==> src/rtl/pic_host_sequencer.sv <==
// Host-side sequencer for an 8259-style PIC bus: turns single register read/write
// commands into CS_n/RD_n/WR_n cycles and auto-runs the two-pulse INTA_n acknowledge.
module pic_host_sequencer #(
    parameter int STROBE_CYCLES = 2,
    parameter int GAP_CYCLES    = 2
) (
    input  logic       CLK,
    input  logic       RST,
    input  logic       cmd_valid,
    output logic       cmd_ready,
    input  logic       cmd_rd,
    input  logic       cmd_a0,
    input  logic [7:0] cmd_data,
    output logic       rsp_valid,
    output logic [7:0] rsp_data,
    input  logic       int_en,
    output logic       vec_valid,
    output logic [7:0] vec_data,
    input  logic       INT,
    output logic       CS_n,
    output logic       RD_n,
    output logic       WR_n,
    output logic       INTA_n,
    output logic       A0,
    output logic [7:0] D_out,
    output logic       D_oe,
    input  logic [7:0] D_in
);
    typedef enum logic [2:0] {IDLE, SETUP, STROBE, HOLD, GAP, ACK2} state_t;

    localparam logic [3:0] STB_LD = 4'(STROBE_CYCLES - 1);
    localparam logic [3:0] GAP_LD = 4'(GAP_CYCLES - 1);

    state_t     state, state_nxt;
    logic [3:0] cnt, cnt_ld;
    logic       run_q, ack_q, rd_q, a0_q;
    logic [7:0] wdat_q, rsp_q, vec_q;
    logic       ack_start, accept, last;

    // run_q holds cmd_ready low until the first edge after reset releases
    assign ack_start = (state == IDLE) && INT && int_en;
    assign accept    = cmd_valid && cmd_ready;
    assign last      = (cnt == 4'd0);

    always_ff @(posedge CLK or posedge RST) begin
        if (RST) begin
            state  <= IDLE;
            cnt    <= 4'd0;
            run_q  <= 1'b0;
            ack_q  <= 1'b0;
            rd_q   <= 1'b0;
            a0_q   <= 1'b0;
            wdat_q <= 8'd0;
            rsp_q  <= 8'd0;
            vec_q  <= 8'd0;
        end else begin
            run_q <= 1'b1;
            state <= state_nxt;
            if (state_nxt != state) cnt <= cnt_ld;
            else if (!last)         cnt <= cnt - 4'd1;
            if (ack_start) begin
                ack_q <= 1'b1;
            end else if (accept) begin
                ack_q  <= 1'b0;
                rd_q   <= cmd_rd;
                a0_q   <= cmd_a0;
                wdat_q <= cmd_data;
            end
            if (state == STROBE && last && !ack_q && rd_q) rsp_q <= D_in;
            // only the second acknowledge pulse carries the vector
            if (state == ACK2 && last) vec_q <= D_in;
        end
    end

    always_comb begin
        state_nxt = state;
        cnt_ld    = 4'd0;
        case (state)
            IDLE:    if (ack_start)   state_nxt = STROBE;
                     else if (accept) state_nxt = SETUP;
            SETUP:   state_nxt = STROBE;
            STROBE:  if (last) state_nxt = ack_q ? GAP : HOLD;
            GAP:     if (last) state_nxt = ACK2;
            ACK2:    if (last) state_nxt = HOLD;
            HOLD:    state_nxt = IDLE;
            default: state_nxt = IDLE;
        endcase
        case (state_nxt)
            STROBE, ACK2: cnt_ld = STB_LD;
            GAP:          cnt_ld = GAP_LD;
            default:      cnt_ld = 4'd0;
        endcase
    end

    always_comb begin
        cmd_ready = run_q && (state == IDLE) && !ack_start;
        CS_n      = 1'b1;
        RD_n      = 1'b1;
        WR_n      = 1'b1;
        INTA_n    = 1'b1;
        D_oe      = 1'b0;
        rsp_valid = 1'b0;
        vec_valid = 1'b0;
        A0        = a0_q;
        D_out     = wdat_q;
        rsp_data  = rsp_q;
        vec_data  = vec_q;
        if (ack_q) begin
            INTA_n    = !(state == STROBE || state == ACK2);
            vec_valid = (state == HOLD);
        end else if (state == SETUP || state == STROBE || state == HOLD) begin
            CS_n      = 1'b0;
            RD_n      = !(rd_q && state == STROBE);
            WR_n      = !(!rd_q && state == STROBE);
            D_oe      = !rd_q;
            rsp_valid = rd_q && (state == HOLD);
        end
    end
endmodule

==> config.mk <==
export PLATFORM = asap7
export DESIGN_NAME = pic_host_sequencer
export DESIGN_NICKNAME = d
export VERILOG_FILES = /design/src/rtl/pic_host_sequencer.sv
export SDC_FILE = /design/constraint.sdc
export NUM_CORES = 1
export LEC_CHECK = 0
export ABC_CLOCK_PERIOD_IN_PS = 370
export BUFFER_PORTS_ARGS = -buffer_cell BUFx2_ASAP7_75t_R
export CAP_MARGIN = 20
export CORE_ASPECT_RATIO = 1.1
export CORE_MARGIN = 1
export CORE_UTILIZATION = 45
export CORNER = WC
export CTS_BUF_LIST = BUFx8_ASAP7_75t_R
export CTS_CLUSTER_SIZE = 12
export DETAILED_ROUTE_END_ITERATION = 7
export PLACE_DENSITY = 0.73
export SYNTH_ARGS = -nofsm -noshare
export SYNTH_HDL_FRONTEND = slang
export SYNTH_SLANG_ARGS = --single-unit
==> constraint.sdc <==
# times in ps, capacitances in fF
create_clock -name CLK -period 370 [get_ports CLK]
set_input_delay 18.5 -clock CLK [delete_from_list [all_inputs] [get_ports CLK]]
set_output_delay 18.5 -clock CLK [all_outputs]
set_load 2 [all_outputs]
== Yosys cells after proc, flatten, opt, wreduce, memory -nomap -nowiden ==
Cells that the tools add are included.

* Mux-type cells: 24
* Reductions and logical operators: 26
* Equality and inequality tests: 10
* Bitwise logic cells: 1
* Add/sub/neg operators: 1

{| class="wikitable"
|+ Operator list
! operator !! number
|-
| $mux 3 || 6
|-
| $mux 1 || 15
|-
| $pmux 3 s5 || 1
|-
| $eq 3x3->1 const B || 4
|-
| $logic_and 1x1->1 || 12
|-
| $eq 3x2->1 const B || 3
|-
| $mux 4 || 2
|-
| $logic_not 1->1 || 6
|-
| $logic_not 4->1 || 1
|-
| $sub 4x1->4 const B || 1
|-
| $eq 3x1->1 const B || 1
|-
| $logic_not 3->1 || 1
|-
| $logic_or 1x1->1 || 3
|-
| $ne 3x3->1 || 1
|-
| $reduce_or 3->1 || 1
|-
| $ne 2x1->1 const B || 1
|-
| $reduce_and 2->1 || 1
|-
| $reduce_bool 2->1 || 1
|-
| $not 1->1 || 1
|}

* Input bits: 23
* Output and inout bits: 33
* Register bits: 35

== Depth between registers and ports, before layout ==
* Depth in word-level cells: 13
* Gate-level depth with buffers: 8

== Worst setup path before layout ==
Ideal clock, no wire load.

* Path type: register -> register
* Start: register cnt[0]
* End: register rsp_q[0] (netlist: rsp_data[0])
* Setup slack: -36.1 ps
* Cell stages (with the launch flop): 8
* Required time: 336.0 ps
* Arrival: 372.1 ps
* Path through: DFFASRHQNx1 > NAND2x2 > OR3x2 > OR4x1 > BUFx6f > BUFx12f > NAND2x1 > OA21x2

* Longest elaborated chain between the ends: 4

{| class="wikitable"
|+ RTL lines
! item !! RTL line !! RTL
|-
| start: declaration || 35 || <nowiki>logic [3:0] cnt, cnt_ld;</nowiki>
|-
| start signal: assignment || 59 || <nowiki>if (state_nxt != state) cnt <= cnt_ld;</nowiki>
|-
| start signal: assignment || 60 || <nowiki>else if (!last) cnt <= cnt - 4'd1;</nowiki>
|-
| $logic_not 4->1 || 43 || <nowiki>assign last = (cnt == 4'd0);</nowiki>
|-
| $logic_and 1x1->1 (3 in a row) || 69 || <nowiki>if (state == STROBE && last && !ack_q && rd_q) rsp_q <= D_in;</nowiki>
|-
| end signal: assignment || 69 ||
|-
| end: declaration || 37 || <nowiki>logic [7:0] wdat_q, rsp_q, vec_q;</nowiki>
|}

Every way passes these cells.
A chain may end at the register's enable or synchronous reset.

== Worst setup path in the final report ==
* Start: register state[1]
* End: register cnt[0]

* Longest elaborated chain between the ends: 13
* Elaborated cells on any way between the ends: 25
* Those cells by class: eq/ne: 9; mux: 8; reduce/logical: 8

{| class="wikitable"
|+ RTL lines
! item !! RTL line !! RTL
|-
| start: declaration || 34 || <nowiki>state_t state, state_nxt;</nowiki>
|-
| start signal: assignment || 58 || <nowiki>state <= state_nxt;</nowiki>
|-
| $logic_not 3->1 || 41, 78, 96 ||
|-
| $logic_and 1x1->1 (2 in a row) || 41 || <nowiki>assign ack_start = (state == IDLE) && INT && int_en;</nowiki>
|-
| $logic_not 1->1 || 96 || <nowiki>cmd_ready = run_q && (state == IDLE) && !ack_start;</nowiki>
|-
| $logic_and 1x1->1 || 96 ||
|-
| $logic_and 1x1->1 || 42 || <nowiki>assign accept = cmd_valid && cmd_ready;</nowiki>
|-
| $mux 3 || 80 || <nowiki>else if (accept) state_nxt = SETUP;</nowiki>
|-
| $mux 3 || 79 || <nowiki>IDLE: if (ack_start) state_nxt = STROBE;</nowiki>
|-
| $pmux 3 s5 || 78 || <nowiki>case (state)</nowiki>
|-
| $eq 3x3->1 / $eq 3x2->1 (equally long branches) || 88 || <nowiki>case (state_nxt)</nowiki>
|-
| $reduce_or 3->1 (no source line) || - ||
|-
| $mux 1 || 88 ||
|-
| $mux 4 || 59 ||
|}

Parallel ways exist; a longest one is shown, timed or not.

==> impl_metrics.env <==
export IMPL_clock_latency_ps=67
export IMPL_cts_made_buffers=5
export IMPL_grt_max_degree=36
export IMPL_maxSlewHeadroom=0.2903
export IMPL_ys_types=32
export IMPL_rows=29
export IMPL_fin_crit_ps=377.9
export IMPL_synth_top_area_cell="DFFASRHQNx1"
export IMPL_post_dp_cell_area_um2=35.27
export IMPL_maxCapViolCount=0
export IMPL_cp_num_buf_inv=1
export IMPL_first_pass_iters=3
export IMPL_regToRegStartpoint="state[1]$_DFF_PP0_"
export IMPL_synth_area_leaders="DFFASRHQNx1 49%, OA21x2 11%, NAND2x1 6.5%"
export IMPL_n_antenna_cell=0
export IMPL_grt_busiest_layer="M3"
export IMPL_globalplace_congestion=0.5461
export IMPL_p_clk_frac=0.130
export IMPL_period_share=1.021
export IMPL_drtIter0Drc=19
export IMPL_synthSimpleGateAreaFrac=0.1776
export IMPL_hold_viol_final=0
export IMPL_die_w_um=9.397
export IMPL_pin_count=56
export IMPL_synth_cells=191
export IMPL_syn_cell_area_um2=27.09
export IMPL_htreeDepth=2
export IMPL_start_util=0.4711
export IMPL_clock_path_buffers=2
export IMPL_violations="setup timing"
export IMPL_p_sw_frac=0.3560
export IMPL_finalInstanceArea_um2=38.52
export IMPL_setup_viol=22
export IMPL_arrival_ps=419
export IMPL_synth_comb_area_leader="compound AO/OA/AOI/OAI gates"
export IMPL_worstPathCellList="BUFx2 > OR5x1 > AND3x1 > NAND3x1 > AO211x2"
export IMPL_cts_root_buf="BUFx8"
export IMPL_slowest_delay_ps=113
export IMPL_grt_first_pass_wirelength_um=915
export IMPL_comb_power_share=0.558
export IMPL_worstMarginPinSlew_ps=227.1
export IMPL_m2_usage=0.1509
export IMPL_path_max_fanout=6
export IMPL_outcome="finished with violations"
export IMPL_drv_slew=0
export IMPL_path_delay_family="simple AND/OR/NAND/NOR gates"
export IMPL_setup_worst_path_class="reg -> reg"
export IMPL_fp_coreArea_um2=57.50
export IMPL_clk_pin_slew_worst_paths_ps=23
export IMPL_ys_warn_count=1
export IMPL_first_global_vias=2028
export IMPL_crit_slowest_cell="DFFASRHQNx1"
export IMPL_p_int_mw=0.3534
export IMPL_power_density_mw_per_mm2=14260
export IMPL_viasPerCell=5.543
export IMPL_grt_use_m4=0.03725
export IMPL_synth_xor_area_frac=0
export IMPL_vias=2123
export IMPL_min_path_type="in -> async"
export IMPL_synth_top_area_share=0.4898
export IMPL_p_switching_mw=0.1956
export IMPL_die_area_um2=95.26
export IMPL_reg2reg_slack_ps=-8
export IMPL_use_m3=0.1523
export IMPL_fmax_ghz=2.646
export IMPL_required_ps=411
export IMPL_syn_to_final_growth_pct=42.19
export IMPL_drc=0
export IMPL_grt_ovfl_total=0
export IMPL_die_y_um=10.14
export IMPL_p_seq_frac=0.312
export IMPL_cellLeakagePower_nw=388.5
export IMPL_final_nets=347
export IMPL_synth_fa_ha_area_frac=0
export IMPL_drt_wl_total_um=549
export IMPL_end_kind="register"
export IMPL_clock_skew_ps=3.558
export IMPL_cts_sinks=35
export IMPL_fillers=305
export IMPL_wl_per_cell_um=1.433
export IMPL_ant_nets=0
export IMPL_dp_hpwl_um=401.1
export IMPL_port_buffers=55
export IMPL_rsz0062_at_grt="true"
export IMPL_ys_seq_area_frac=0.4898
export IMPL_drive_gt1_frac=0.5015
export IMPL_finalPower_mw=0.5493
export IMPL_avgSynthCellArea_um2=0.1418
export IMPL_cts_tree="built"
export IMPL_vdd_drop_max_uv=3516
export IMPL_ff2ff_path_depth=5
export IMPL_ys_ff_latch=35
export IMPL_regToRegEndpoint="cnt[0]$_DFFE_PP0P_"
export IMPL_layout_setup_ws_ps=-7.907
export IMPL_synth_compound_area_share=0.2180
export IMPL_grt_total_usage=0.07559
export IMPL_cp_start_kind="register"
## synth_stat cells
master / number
DFFASRHQNx1: 35
INVx1: 34
OA21x2: 28
NAND2x1: 20
AO21x1: 15
BUFx2: 8
NOR2x1: 5
OA211x2: 5
OR3x1: 5
AND3x1: 4
AND2x2: 3
AND4x1: 3
AOI21x1: 2
BUFx12f: 2
BUFx3: 2
OAI21x1: 2
OR2x2: 2
OR4x2: 2
AND4x2: 1
AND5x1: 1
AO211x2: 1
AO221x2: 1
AO32x1: 1
AOI211x1: 1
BUFx6f: 1
INVx8: 1
NAND2x2: 1
NAND3x1: 1
OR3x2: 1
OR4x1: 1
OR5x1: 1
TIEHIx1: 1
## routing by layer
| layer | routed length (um) | share of wire |
|---|---|---|
| M2 | 196 | 0.36 |
| M3 | 273 | 0.50 |
| M4 | 57 | 0.10 |
| M5 | 21 | 0.038 |
| M6 | 0 | 0 |
| M7 | 0 | 0 |
## stage by stage
step	setup slack [ps]	TNS (ps)	std cells	hold WS, ps	util
final	-7.907	-101.6	383	9.441	0.6699
after global routing	-17.56	-299.1	383	8.386	0.6699
after CTS	-8.654	-97.55	382	9.386	0.6668
after detailed placement	-7.508	-28.68	353	58.97	0.6133
after global placement	-5.222	-5.222	353	58.72	0.6133
after floorplan	-33.45	-132.8	226	33.34	-
## layout make-up
class | count | area (um^2) | share of cell area
tie | 36 | 1.575 | 0.04088
sequential | 35 | 13.27 | 0.3444
clock inverter | 3 | 0.2333 | 0.006056
inverter | 35 | 1.662 | 0.04315
clock buffer | 5 | 0.8748 | 0.02271
multi-input combinational | 107 | 10.88 | 0.2824
timing repair buffer | 104 | 8.340 | 0.2165
tap | 58 | 1.691 | 0.04391
## flip-flops by register name, indices dropped and copies added, names as in the netlist
| name | count |
|---|---|
| D_out | 8 |
| A0 | 1 |
| cnt | 4 |
| rsp_data | 8 |
| rd_q | 1 |
| vec_data | 8 |
| run_q | 1 |
| state | 3 |
| ack_q | 1 |
## power by group through the flow
stage | Clock [mW] | Sequential, mW | Combinational [mW]
after CTS | 0.0721 | 0.172 | 0.305
after global routing | 0.0744 | 0.174 | 0.321
after floorplan | 0 | 0.173 | 0.215
after detailed placement | 0 | 0.173 | 0.289
after global placement | 0 | 0.173 | 0.287
final | 0.0712 | 0.172 | 0.306
## worst max path at each step
stage / from / end / cells past startpoint
final: state[1]$_DFF_PP0_ / cnt[0]$_DFFE_PP0P_ / 5
after global routing: state[0]$_DFF_PP0_ / RD_n / 6
after CTS: state[0]$_DFF_PP0_ / RD_n / 6
after detailed placement: state[2]$_DFF_PP0_ / cnt[3]$_DFFE_PP0P_ / 7
after global placement: state[2]$_DFF_PP0_ / cnt[3]$_DFFE_PP0P_ / 7
after floorplan: cnt[0]$_DFFE_PP0P_ / rsp_data[0]$_DFFE_PP0P_ / 7
## cell families (layout without fill, tap and decap cells)
kind of cell	after synthesis	after routing
buffers and inverters	48	147
AO/OA/AOI/OAI	56	56
other	1	36
flip-flops	35	35
AND/OR/NAND/NOR	51	51
## placed cells by master, fill, tap and decap left out, drive strengths merged, types with 2 or more instances in the layout
| cell type | netlist | routed |
|---|---|---|
| AND2 | 3 | 3 |
| AND3 | 4 | 4 |
| AND4 | 4 | 4 |
| AO21 | 15 | 15 |
| AOI21 | 2 | 2 |
| BUF | 13 | 109 |
| DFFASRHQN | 35 | 35 |
| INV | 35 | 38 |
| NAND2 | 21 | 21 |
| NOR2 | 5 | 5 |
| OA21 | 28 | 28 |
| OA211 | 5 | 5 |
| OAI21 | 2 | 2 |
| OR2 | 2 | 2 |
| OR3 | 6 | 6 |
| OR4 | 3 | 3 |
| TIEHI | 1 | 36 |
## timing repair
| action | 4_1_cts | 5_1_grt |
|---|---|---|
| hold endpoints to repair | 26 | 0 |
| hold buffers | 18 | 0 |
| resized for setup | 16 | 5 |
| pin swaps | 1 | 2 |
| setup buffers | 3 | 1 |
| setup endpoints to repair | 20 | 31 |
(Power assumes the default switching activity.)
